File: config.mk
export PLATFORM = asap7
export DESIGN_NAME = serial_magcom
export DESIGN_NICKNAME = d
export VERILOG_FILES = /design/src/rtl/magcom_pkg.sv /design/src/rtl/magcom.sv /design/src/rtl/serial_magcom.sv
export SDC_FILE = /design/constraint.sdc
export NUM_CORES = 1
export LEC_CHECK = 0
export BUFFER_PORTS_ARGS = -buffer_cell BUFx2_ASAP7_75t_R
export CAP_MARGIN = 20
export CORE_ASPECT_RATIO = 1.4
export CORE_MARGIN = 0.75
export CORE_UTILIZATION = 51
export CORNER = BC
export CTS_BUF_LIST = BUFx16f_ASAP7_75t_R
export DETAILED_ROUTE_END_ITERATION = 12
export MAX_ROUTING_LAYER = M5
export PLACE_DENSITY = 0.83
export SLEW_MARGIN = 15
export SYNTH_ARGS = -nofsm -noshare
export SYNTH_HDL_FRONTEND = slang
export SYNTH_SLANG_ARGS = --single-unit
export TNS_END_PERCENT = 1
File: constraint.sdc
# times in ps, capacitances in fF
create_clock -name clk -period 210 [get_ports clk]
set_input_delay 10.5 -clock clk [delete_from_list [all_inputs] [get_ports clk]]
set_output_delay 10.5 -clock clk [all_outputs]
set_load 1 [all_outputs]
File: src/rtl/magcom_pkg.sv
// Shared types and result encoding for the bit-serial magnitude comparator.
package magcom_pkg;

    typedef enum logic [1:0] {
        IDLE = 2'd0,
        SCAN = 2'd1,
        DONE = 2'd2
    } magcom_state_t;

    // One-hot {lt, eq, gt} result encoding
    localparam logic [2:0] RES_NONE = 3'b000;
    localparam logic [2:0] RES_LT   = 3'b100;
    localparam logic [2:0] RES_EQ   = 3'b010;
    localparam logic [2:0] RES_GT   = 3'b001;

    function automatic logic [2:0] res_encode(input logic l, input logic g);
        if (l) begin
            return RES_LT;
        end else if (g) begin
            return RES_GT;
        end
        return RES_EQ;
    endfunction

endpackage

File: src/rtl/magcom.sv
// 1-bit magnitude comparator cell: one-hot less/equal/greater of a vs b.
module magcom (
    input  logic a,
    input  logic b,
    output logic l,
    output logic e,
    output logic g
);

    assign l = ~a & b;
    assign e = ~(a ^ b);
    assign g = a & ~b;

endmodule

File: src/rtl/serial_magcom.sv
// Bit-serial unsigned magnitude comparator: walks latched operands MSB-first
// through one magcom slice and stops at the first differing bit.
module serial_magcom
    import magcom_pkg::*;
#(
    parameter  int unsigned WIDTH = 8,
    localparam int unsigned IDXW  = $clog2(WIDTH)
) (
    input  logic             clk,
    input  logic             rst_n,
    input  logic             start,
    input  logic [WIDTH-1:0] a,
    input  logic [WIDTH-1:0] b,
    output logic             ready,
    output logic             done,
    output logic             lt,
    output logic             eq,
    output logic             gt,
    output logic [IDXW-1:0]  diff_pos
);

    magcom_state_t    state_q, state_d;
    logic [WIDTH-1:0] a_q, a_d;
    logic [WIDTH-1:0] b_q, b_d;
    logic [IDXW-1:0]  idx_q, idx_d;
    logic [2:0]       res_q, res_d;
    logic [IDXW-1:0]  diff_pos_q, diff_pos_d;
    logic             done_q, done_d;
    logic             ready_q, ready_d;

    logic bit_l;
    logic bit_e;
    logic bit_g;

    magcom u_slice (
        .a (a_q[idx_q]),
        .b (b_q[idx_q]),
        .l (bit_l),
        .e (bit_e),
        .g (bit_g)
    );

    // Next-state, datapath and output decode
    always_comb begin
        state_d    = state_q;
        a_d        = a_q;
        b_d        = b_q;
        idx_d      = idx_q;
        res_d      = res_q;
        diff_pos_d = diff_pos_q;
        done_d     = 1'b0;

        case (state_q)
            IDLE: begin
                if (start) begin
                    a_d        = a;
                    b_d        = b;
                    idx_d      = IDXW'(WIDTH - 1);
                    res_d      = RES_NONE;
                    diff_pos_d = '0;
                    state_d    = SCAN;
                end
            end
            SCAN: begin
                if (!bit_e) begin
                    res_d      = res_encode(bit_l, bit_g);
                    diff_pos_d = idx_q;
                    done_d     = 1'b1;
                    state_d    = DONE;
                end else if (idx_q == '0) begin
                    res_d      = RES_EQ;
                    diff_pos_d = '0;
                    done_d     = 1'b1;
                    state_d    = DONE;
                end else begin
                    idx_d = idx_q - IDXW'(1);
                end
            end
            DONE: begin
                state_d = IDLE;
            end
            default: begin
                state_d = IDLE;
            end
        endcase

        ready_d = (state_d == IDLE);
    end

    always_ff @(posedge clk or negedge rst_n) begin
        if (!rst_n) begin
            state_q    <= IDLE;
            a_q        <= '0;
            b_q        <= '0;
            idx_q      <= '0;
            res_q      <= RES_NONE;
            diff_pos_q <= '0;
            done_q     <= 1'b0;
            ready_q    <= 1'b1;
        end else begin
            state_q    <= state_d;
            a_q        <= a_d;
            b_q        <= b_d;
            idx_q      <= idx_d;
            res_q      <= res_d;
            diff_pos_q <= diff_pos_d;
            done_q     <= done_d;
            ready_q    <= ready_d;
        end
    end

    assign ready    = ready_q;
    assign done     = done_q;
    assign lt       = res_q[2];
    assign eq       = res_q[1];
    assign gt       = res_q[0];
    assign diff_pos = diff_pos_q;

endmodule

==> results of run 1 <==
## final cells by class
| class | instances | area (µm²) | area share (%) |
|---|---|---|---|
| Clock buffer | 3 | 0.9623 | 3.266 |
| Inverter | 22 | 0.9914 | 3.365 |
| Multi-Input combinational cell | 93 | 9.579 | 32.51 |
| Sequential cell | 28 | 10.61 | 36.02 |
| Tap cell | 56 | 1.633 | 5.542 |
| Tie cell | 28 | 1.225 | 4.156 |
| Timing Repair Buffer | 55 | 4.461 | 15.14 |
## Yosys cell counts
| library cell | number |
|---|---|
| NOR2x1 | 9 |
| AO21x1 | 18 |
| TIEHIx1 | 1 |
| NAND3x1 | 1 |
| DFFASRHQNx1 | 28 |
| OR3x2 | 1 |
| AND3x1 | 2 |
| OA21x2 | 7 |
| AND2x2 | 11 |
| INVx1 | 21 |
| NOR3x1 | 3 |
| BUFx6f | 2 |
| OR2x2 | 2 |
| NAND2x2 | 1 |
| OA211x2 | 7 |
| AO21x2 | 2 |
| AND4x1 | 1 |
| INVx2 | 1 |
| AO32x1 | 1 |
| BUFx2 | 4 |
| AO31x2 | 3 |
| AOI21x1 | 2 |
| XOR2x1 | 1 |
| BUFx5 | 1 |
| AND5x1 | 1 |
| OR3x1 | 7 |
| NAND2x1 | 12 |
## kinds of logic (layout without fill, tap and decap cells)
group	count (synthesis)	count (layout)	share of synthesized area, %
simple gates	51	51	22.40
compound gates	40	40	20.05
buf+inv	29	80	7.713
flops	28	28	48.83
other cells	1	28	0.2012
xor+xnor	1	2	0.8048
## registers in the layout (all words and copies together), names as in the netlist
register / cells
a_q: 8
b_q: 8
diff_pos: 3
done: 1
idx_q: 3
ready: 1
res_q: 3
state_q: 1
## worst max-delay path by stage
stage	to	cells after the start
detailed placement	diff_pos[2]$_DFFE_PN0P_	8
floorplan	diff_pos[1]$_DFFE_PN0P_	8
CTS	diff_pos[2]$_DFFE_PN0P_	8
global placement	diff_pos[2]$_DFFE_PN0P_	8
global route	diff_pos[2]$_DFFE_PN0P_	8
finish	diff_pos[2]$_DFFE_PN0P_	8
## tightest hold or removal path, stage by stage
cell,delay [ps]
BUFx2,11
INVx1,6
AO21x1,14
## metrics by stage
step                      hold slack, ps  cell area [µm²]  setup slack, ps  util [%]
after detailed placement           25.31            27.35           -20.11     65.69
after global placement             25.16            27.35           -16.63     65.69
after CTS                         0.5402            29.47           -14.28     70.76
after global routing               1.588            29.47           -23.04     70.76
final                              1.055            29.47           -17.78     70.76
after floorplan                   -15.29            22.92           -12.77         -
## timing repair
| action | 4_1_cts | 5_1_grt |
|---|---|---|
| setup buffers | 2 | 0 |
| endpoints found under the hold margin | 35 | 0 |
| pin swaps | 15 | 2 |
| gates resized for setup | 1 | 0 |
| gates cloned | 2 | 0 |
| setup endpoints to repair | 10 | 9 |
| hold buffers | 9 | 0 |
## layer usage
layer / GRT usage (%) / vias up / part of all wire, %
M1: - / 619 / -
M2: 15.81 / 850 / 36
M3: 18.08 / 80 / 55
M4: 1.359 / 18 / 6.2
M5: 2.321 / 0 / 3.1
M6: - / 0 / 0
M7: - / - / 0
## cells in the final DEF, fill, tap and decap left out
master       netlist  routed
OR3x1              7       7
AO31x2             3       3
INVx1             21      20
AOI21x1            2       2
AND4x1             1       1
OA21x2             7       7
DFFASRHQNx1       28      28
BUFx3              0      16
NAND2x1           12      12
AO21x1            18      18
XOR2x1             1       2
AO32x1             1       1
BUFx2              4      36
NAND2x2            1       1
BUFx16f            0       3
NOR2x1             9       9
OA211x2            7       7
BUFx6f             2       3
INVx2              1       2
AO21x2             2       2
OR2x2              2       2
AND5x1             1       1
NAND3x1            1       1
AND3x1             2       2
TIEHIx1            1      28
AND2x2            11      11
OR3x2              1       1
NOR3x1             3       3
## power groups by stage
stage / Combinational [mW] / Clock [mW] / Sequential, mW
global route: 0.876 / 0.204 / 0.387
detailed placement: 0.772 / 0 / 0.385
global placement: 0.764 / 0 / 0.384
floorplan: 0.589 / 0 / 0.386
CTS: 0.839 / 0.200 / 0.383
finish: 0.844 / 0.198 / 0.382
==> summary.md, run 1 <==
| Metric | Value |
|---|---|
| Area delta synth->final | 35.55% |
| ANT cells | 0 |
| Yosys top cell by area | DFFASRHQNx1 |
| Total design power | 1.425 mW |
| Crit path launch | idx_q[1]$_DFFE_PN0P_ |
| Chip Width | 7.017 µm |
| First-pass DRT Iterations | 4 |
| Post-detail-place hpwl | 267.2 µm |
| Proportion of layout cells with a drive suffix above 1 | 41.05% |
| Cell area after synthesis | 21.74 µm² |
| Fin nets | 250 |
| Hold Violations, Final | 0 |
| Initial core utilization | 52.21% |
| Switching Share | 35.85% |
| Largest net degree at the start of global routing | 29 |
| Crit path capture type | register |
| Critical Path Fanout Max | 7 |
| Maximum vdd drop | 22.15 mV |
| Clock power frac | 13.9% |
| Antenna-violating nets left | 0 |
| GPL Wtd Cong | 0.4935 |
| Worst reg2reg startpoint | idx_q[1]$_DFFE_PN0P_ |
| Delay-heaviest family, CP | compound AO/OA/AOI/OAI gates |
| Max Cap Violations | 0 |
| CP Launch Type | register |
| Final setup violation count | 9 |
| R2R depth | 8 |
| Failing checks | setup timing |
| Hold path endpoint | ready$_DFF_PN1_ |
| Routed via count | 1567 |
| Fillers | 211 |
| Avg Inst Size Synth | 0.1449 µm² |
| Data required time of the worst path | 225 ps |
| IO Count | 27 |
| CTS tree | built |
| Sequential share of power | 26.8% |
| Crit path largest cell delay | 55 ps |
| Placed cell count | 269 |
| Register-to-register setup slack | -18 ps |
| Max clock buf depth | 2 |
| LEAKAGE | 14.82 nW |
| CP max stage cell | DFFASRHQNx1 |
| DRT M2 WL | 139 µm |
| Clk sinks | 28 |
| Worst Skew | 2.742 ps |
| Top-area cell type share of the netlist area | 48.83% |
| Clock latency on the worst-skew pair | 30 ps |
| Unrepaired setup endpoints after global routing | true |
| Vias in the first global route | 1588 |
| Status | complete, but fails checks |
| Row cnt | 28 |
| H-tree depth | 1 |
| Buf/Inv on CP | 2 |
| Sequential share of the synthesized area | 48.83% |
| Synth Register Bits | 28 |
| WL M4 | 24 µm |
| Final setup margin | -17.78 ps |
| Worst-path clk slew | 12 ps |
| Critical-path cell list | INVx2 > OA211x2 > OR3x1 > OA21x2 > XOR2x1 > BUFx3 > NOR3x1 > AO31x2 |
| Non-filler cells, final | 285 |
| Overall routed net length | 390 µm |
| Final Cycle Share | 108.5% |
| Setup Total Neg Slack | -122.2 ps |
| Vias per inst | 5.498 |
| Post-synthesis instance total | 150 |
| Pint | 913.8 µW |
| WHS Path Cells | 3 |
| Critical R2R Capture | diff_pos[2]$_DFFE_PN0P_ |
| DRT iter0 DRCs | 21 |
| Die Height | 9.224 µm |
| Yosys Warn Count | 1 |
| Post-synth cell types | 27 |
| Synth top area cells | DFFASRHQNx1 (49%), AO21x1 (7.2%), NAND2x1 (4.8%), AND2x2 (4.4%), INVx1 (4.2%) |
| Routed wl M3 | 214 µm |
| Routed len/inst | 1.368 µm |
| Final Max Slew Viols | 0 |
| Max_slew headroom | 71.61% |
| Minimum clock period | 227.8 ps |
| Num CTS Buffers | 3 |
| Worst-Margin Slew | 90.84 ps |
| Arrival time worst endpoint | 243 ps |
| Hold wc startpoint | start |
| Core ar. | 41.64 µm² |
| Comb power frac | 59.2% |
| Drt drc | 0 |
| # port buffers | 26 |
| P_sw | 510.8 µW |
| Root Buffer | BUFx16f |
| First-pass GRT wire length | 670 µm |
| Full die area | 64.72 µm² |
| Fmax | 4390 MHz |
| Cell Pwr Density | 48350 nW/µm² |
| Total overflow reported by the global router | 0 |
| Crit path kind | reg2reg |
| Overall Global Routing Usage | 10.19% |
| Hold/Removal Path Class | in2reg |
No activity file was read; power rests on OpenSTA's default activity.
==> run 2, diff against run 1 <==
--- a/config.mk
+++ b/config.mk
@@ -8,7 +8,6 @@
 export BUFFER_PORTS_ARGS = -buffer_cell BUFx2_ASAP7_75t_R
 export CAP_MARGIN = 20
 export CORE_ASPECT_RATIO = 1.4
-export CORE_MARGIN = 0.75
 export CORE_UTILIZATION = 51
 export CORNER = BC
 export CTS_BUF_LIST = BUFx16f_ASAP7_75t_R
==> constraint.sdc (replaced) <==
# times in ps, capacitances in fF
create_clock -name clk -period 210 [get_ports clk]
set_input_delay 10.5 -clock clk [delete_from_list [all_inputs] [get_ports clk]]
set_output_delay 10.5 -clock clk [all_outputs]
set_load 0.5 [all_outputs]
==> summary.md, run 2 (same netlist as run 1, synthesis figures left out) <==
| Metric | Value |
|---|---|
| H-tree depth | 1 (unchanged) |
| Clock latency on the worst-skew pair | 30 ps (about the same) |
| Total overflow reported by the global router | 0 (unchanged) |
| Arrival time worst endpoint | 241 ps (about the same) |
| Most frequent cells in the layout | BUFx2 (35), DFFASRHQNx1 (28), TIEHIx1 (28), INVx1 (21), AO21x1 (18) |
| Drt drc | 0 (unchanged) |
| Num CTS Buffers | 3 (unchanged) |
| Final Cycle Share | 107.7% (-0.76 points) |
| Crit path kind | reg2reg |
| Post-detail-place hpwl | 266 µm (-0.45%) |
| Max clock buf depth | 2 (unchanged) |
| Crit path capture type | register |
| # port buffers | 26 (unchanged) |
| GPL Wtd Cong | 0.5032 (+2.0%) |
| Vias per inst | 5.406 (-1.7%) |
| Largest registers | a_q x8, b_q x8 |
| Max_slew headroom | 71.26% (-0.36 points) |
| Proportion of layout cells with a drive suffix above 1 | 39.56% (-1.5 points) |
| Comb power frac | 56.5% (-2.7 points) |
| Commonest non-fill, non-tap cell in the layout | BUFx2 |
| Antenna-violating nets left | 0 (unchanged) |
| Final setup margin | -16.18 ps (+1.598 ps) |
| Worst Skew | 2.115 ps (-0.6268 ps) |
| Fin nets | 245 (-2.0%) |
| Pint | 859.2 µW (-6.0%) |
| First-pass GRT wire length | 637 µm (-4.9%) |
| Hold/Removal Path Class | in2reg |
| Failing checks | setup timing |
| P_sw | 490.0 µW (-4.1%) |
| Area delta synth->final | 33.80% |
| Pre-CTS WS | -15.82 ps (+4.295 ps) |
| Chip Width | 7.517 µm (+7.1%) |
| M2 Use GR | 12.89% (-2.9 points) |
| DRT iter0 DRCs | 57 (+170%) |
| ANT cells | 0 (unchanged) |
| Die Height | 9.724 µm (+5.4%) |
| Final setup violation count | 9 (unchanged) |
| Routed via count | 1519 (-3.1%) |
| Worst-Margin Slew | 91.97 ps (+1.137 ps) |
| Cell Pwr Density | 46380 nW/µm² (-4.1%) |
| Top Usage Layer GRT | M3 |
| Full die area | 73.10 µm² (+13%) |
| Sequential share of power | 28.5% (+1.7 points) |
| Routed wl M3 | 200 µm (-6.5%) |
| Non-filler cells, final | 281 (-1.4%) |
| Worst-path clk slew | 10 ps (-2 ps) |
| CP Launch Type | register |
| Data required time of the worst path | 225 ps (about the same) |
| Overall Global Routing Usage | 8.661% (-1.5 points) |
| Clk sinks | 28 (unchanged) |
| Switching Share | 36.32% (+0.46 points) |
| Status | complete, but fails checks |
| Post-Route Utilization | 70.54% (-0.22 points) |
| Root Buffer | BUFx16f |
| M3 Usage GRT | 14.23% (-3.8 points) |
| Vias in the first global route | 1473 (-7.2%) |
| Clock power frac | 15.1% (+1.2 points) |
| Placed cell count | 263 (-2.2%) |
| Row cnt | 28 (unchanged) |
| Fmax | 4421 MHz (+0.71%) |
| Hold Violations, Final | 0 (unchanged) |
| Grt M4 use | 1.894% (+0.53 points) |
| Initial core utilization | 52.72% (+0.52 points) |
| Overall routed net length | 380 µm (-2.6%) |
| WL M4 | 35 µm (+46%) |
| LEAKAGE | 14.52 nW (-2.0%) |
| Unrepaired setup endpoints after global routing | true |
| Largest net degree at the start of global routing | 29 (unchanged) |
| First-pass DRT Iterations | 4 (unchanged) |
| Minimum clock period | 226.2 ps (-1.598 ps) |
| DRT M2 WL | 124 µm (-11%) |
| Setup Total Neg Slack | -85.67 ps (+36.50 ps) |
| Maximum vdd drop | 18.03 mV (-19%) |
| Total design power | 1.349 mW (-5.3%) |
| IO Count | 27 (unchanged) |
| CTS tree | built |
| Final Max Slew Viols | 0 (unchanged) |
| Routed len/inst | 1.352 µm (-1.2%) |
| Core ar. | 41.23 µm² (-0.98%) |
| Max Cap Violations | 0 (unchanged) |
| Critical Path Fanout Max | 6 (-1) |
==> run 2: cell types whose count changed in the layout (fill, tap and decap cells not counted) <==
cell and change:
BUFx2 -1, INVx1 +1, BUFx3 -4
==> run 2: power by group through the flow <==
stage,combinational [mW],sequential [mW],clock [mW]
finish,0.762,0.384,0.203
floorplan,0.585,0.386,0
global route,0.790,0.388,0.212
CTS,0.760,0.385,0.205
global placement,0.692,0.386,0
detailed placement,0.698,0.386,0
==> run 2: area by class of cell <==
cell class              count  area (µm²)
clock buffers               3      0.9623
flip-flops and latches     28       10.61
repair buffers             50       4.039
inverters                  22      0.9769
clock inverters             1     0.05832
well taps                  56       1.633
multi-input cells          93       9.579
fillers                   201       12.15
tie cells                  28       1.225
==> run 2: worst max-delay path, stage by stage, from the launching register on <==
cell and delay (ps):
DFFASRHQNx1 49, BUFx6f 19, NAND2x1 6, OA211x2 25, AO21x1 16, OA21x2 20, XOR2x1 24, BUFx3 21
NOR3x1 9, AO31x2 19
==> run 2: per-layer routing <==
layer	up-vias	part of all wire, %
M1	609	-
M2	810	33
M3	82	53
M4	18	9.2
M5	0	5.3
M6	0	0
M7	-	0
==> run 2: path summary, 6_finish.rpt <==
check	from	to	slack, ps	cells past startpoint
max in group asynchronous	rst_n	ready$_DFF_PN1_	169	2
setup / recovery	idx_q[0]$_DFFE_PN0P_	diff_pos[2]$_DFFE_PN0P_	-16	9
setup reg to reg	idx_q[0]$_DFFE_PN0P_	diff_pos[2]$_DFFE_PN0P_	-16	9
hold reg to reg	diff_pos[0]$_DFFE_PN0P_	diff_pos[0]$_DFFE_PN0P_	47	2
hold / removal	start	ready$_DFF_PN1_	1	3
min in group asynchronous	rst_n	res_q[1]$_DFFE_PN0P_	4	2
==> run 2: timing repair <==
action	4_1_cts	5_1_grt
pin swaps	9	1
setup buffers	2	0
endpoints found under the hold margin	35	0
hold buffers	9	0
gates resized for setup	2	0
cloned	3	0
setup endpoints to repair	9	9
==> run 2: stage by stage <==
stage	hold slack [ps]	instance area (µm²)
after floorplan	-15.29	22.92
after global placement	25.21	26.83
after detailed placement	25.38	26.83
after CTS	0.1423	29.09
after global routing	0.9430	29.09
final	1.030	29.09
==> run 3, diff against run 2 <==
--- a/config.mk
+++ b/config.mk
@@ -6,9 +6,8 @@
 export NUM_CORES = 1
 export LEC_CHECK = 0
 export BUFFER_PORTS_ARGS = -buffer_cell BUFx2_ASAP7_75t_R
-export CAP_MARGIN = 20
 export CORE_ASPECT_RATIO = 1.4
-export CORE_UTILIZATION = 51
+export CORE_UTILIZATION = 53
 export CORNER = BC
 export CTS_BUF_LIST = BUFx16f_ASAP7_75t_R
 export DETAILED_ROUTE_END_ITERATION = 12
==> constraint.sdc (replaced) <==
# times in ps, capacitances in fF
create_clock -name clk -period 247 [get_ports clk]
set_input_delay 12.35 -clock clk [delete_from_list [all_inputs] [get_ports clk]]
set_output_delay 12.35 -clock clk [all_outputs]
set_load 0.5 [all_outputs]
==> summary.md, run 3 (same netlist as run 1, synthesis figures left out) <==
| Metric | Value |
|---|---|
| Status | finished, final reports clean |
| Overall Global Routing Usage | 9.232% (+0.57 points) |
| Worst-path clk slew | 10 ps (about the same) |
| Max clock buf depth | 2 (unchanged) |
| Worst-Margin Slew | 117.1 ps (+25.16 ps) |
| Crit path capture type | register |
| Row cnt | 27 (-3.6%) |
| Antenna-violating nets left | 0 (unchanged) |
| # port buffers | 26 (unchanged) |
| Pre-CTS WS | 8.381 ps (+24.20 ps) |
| Final Cycle Share | 96.67% (-11 points) |
| Max Cap Violations | 0 (unchanged) |
| LEAKAGE | 13.50 nW (-7.0%) |
| Largest net degree at the start of global routing | 29 (unchanged) |
| Worst Skew | 1.792 ps (-0.3235 ps) |
| Num CTS Buffers | 3 (unchanged) |
| Arrival time worst endpoint | 254 ps (+13 ps) |
| Clock latency on the worst-skew pair | 29 ps (about the same) |
| Initial core utilization | 55.78% (+3.1 points) |
| ANT cells | 0 (unchanged) |
| Drt drc | 0 (unchanged) |
| IO Count | 27 (unchanged) |
| GPL Wtd Cong | 0.5395 (+7.2%) |
| Cell Pwr Density | 37930 nW/µm² (-18%) |
| Vias per inst | 5.695 (+5.4%) |
| Max_slew headroom | 63.40% (-7.9 points) |
| CP max stage cell | DFFASRHQNx1 |
| Die Height | 9.577 µm (-1.5%) |
| Delay-heaviest family, CP | compound AO/OA/AOI/OAI gates |
| Data required time of the worst path | 262 ps (+37 ps) |
| Clk sinks | 28 (unchanged) |
| Vias in the first global route | 1520 (+3.2%) |
| First-pass GRT wire length | 657 µm (+3.1%) |
| Unrepaired setup endpoints after global routing | false |
| Crit path launch | idx_q[1]$_DFFE_PN0P_ |
| Fin nets | 235 (-4.1%) |
| Hold wc startpoint | start |
| Root Buffer | BUFx16f |
| DRT iter0 DRCs | 18 (-68%) |
| Maximum vdd drop | 18.43 mV (+2.2%) |
| Hold/Removal Path Class | in2reg |
| Largest registers | a_q x8, b_q x8 |
| Fillers | 215 (+7.0%) |
| Post-detail-place hpwl | 297.6 µm (+12%) |
| Critical Path Fanout Max | 9 (+3) |
| CP Launch Type | register |
| Full die area | 70.98 µm² (-2.9%) |
| CTS tree | built |
| Proportion of layout cells with a drive suffix above 1 | 37.21% (-2.3 points) |
| Area delta synth->final | 28.57% |
| Setup Total Neg Slack | 0 ps (+85.67 ps) |
| Chip Width | 7.412 µm (-1.4%) |
| Commonest non-fill, non-tap cell in the layout | BUFx2 |
| Hold Violations, Final | 0 (unchanged) |
| Core ar. | 38.97 µm² (-5.5%) |
| Fmax | 4188 MHz (-5.3%) |
| FF+latch area | 10.61 µm² (unchanged) |
| Crit path kind | reg2reg |
| H-tree depth | 1 (unchanged) |
| First-pass DRT Iterations | 3 (-1) |
| Crit path largest cell delay | 56 ps (+7 ps) |
| Total overflow reported by the global router | 0 (unchanged) |
| Routed via count | 1532 (+0.86%) |
| Routed len/inst | 1.446 µm (+6.9%) |
| Final setup margin | 8.221 ps (+24.41 ps) |
| Minimum clock period | 238.8 ps (+12.59 ps) |
| Final setup violation count | 0 (-9) |
| Most frequent cells in the layout | BUFx2 (35), DFFASRHQNx1 (28), TIEHIx1 (28), INVx1 (21), AO21x1 (18) |
| Worst reg2reg startpoint | idx_q[1]$_DFFE_PN0P_ |
| Buf/Inv on CP | 2 (unchanged) |
| Multi-input gate area | 9.404 µm² (-1.8%) |
| Final Max Slew Viols | 0 (unchanged) |
| Overall routed net length | 389 µm (+2.4%) |
| Critical-path cell list | INVx2 > OA211x2 > OR3x1 > OA21x2 > XOR2x1 > BUFx3 > NOR3x1 > AO31x2 |
[run 3: what timing repair did]
action	in CTS	in global routing
gates resized for setup	0	0
hold endpoints to repair	34	0
endpoints found under the setup margin	0	1
hold buffers	9	0
setup buffers	0	1
[run 3: final timing paths]
path	cells past startpoint	slack (ps)	endpoint
setup / recovery	8	8	diff_pos[2]$_DFFE_PN0P_
hold / removal	3	3	ready$_DFF_PN1_
setup reg to reg	8	8	diff_pos[2]$_DFFE_PN0P_
hold reg to reg	2	48	diff_pos[0]$_DFFE_PN0P_
max in group asynchronous	2	200	ready$_DFF_PN1_
min in group asynchronous	2	9	res_q[1]$_DFFE_PN0P_
[run 3: tightest hold or removal path: stages]
cell	delay, ps
BUFx2	11
INVx1	6
AO21x1	14
[run 3: routing by layer]
layer	up-vias	GRT usage [%]	wire, µm
M4	19	1.524	27
M2	832	13.42	128
M7	-	-	0
M6	0	-	0
M3	91	16.14	207
M1	590	-	-
M5	0	3.293	25
[run 3: stage by stage]
stage / hold WS (ps) / area, µm² / util [%] / total power, mW / std cells
after floorplan: -13.44 / 22.92 / - / 0.8251 / 177
after global placement: 27.16 / 26.19 / 67.19 / 0.8682 / 255
after detailed placement: 27.40 / 26.19 / 67.19 / 0.8822 / 255
after CTS: 2.856 / 27.86 / 71.49 / 1.060 / 268
after global routing: 3.352 / 27.95 / 71.72 / 1.094 / 269
final: 3.066 / 27.95 / 71.72 / 1.060 / 269
[run 3: cell type report]
cell class | count | share of cell area (%)
Sequential cell | 28 | 37.98
Multi-Input combinational cell | 92 | 33.65
Timing Repair Buffer | 41 | 11.22
Tap cell | 54 | 5.634
Tie cell | 28 | 4.382
Inverter | 22 | 3.495
Clock buffer | 3 | 3.443
Clock inverter | 1 | 0.2087
[run 3: where the power goes]
| part | switching [mW] | total, mW | internal [mW] |
|---|---|---|---|
| Sequential | 0.0494 | 0.329 | 0.279 |
| Combinational | 0.283 | 0.558 | 0.275 |
| Clock | 0.0607 | 0.173 | 0.112 |
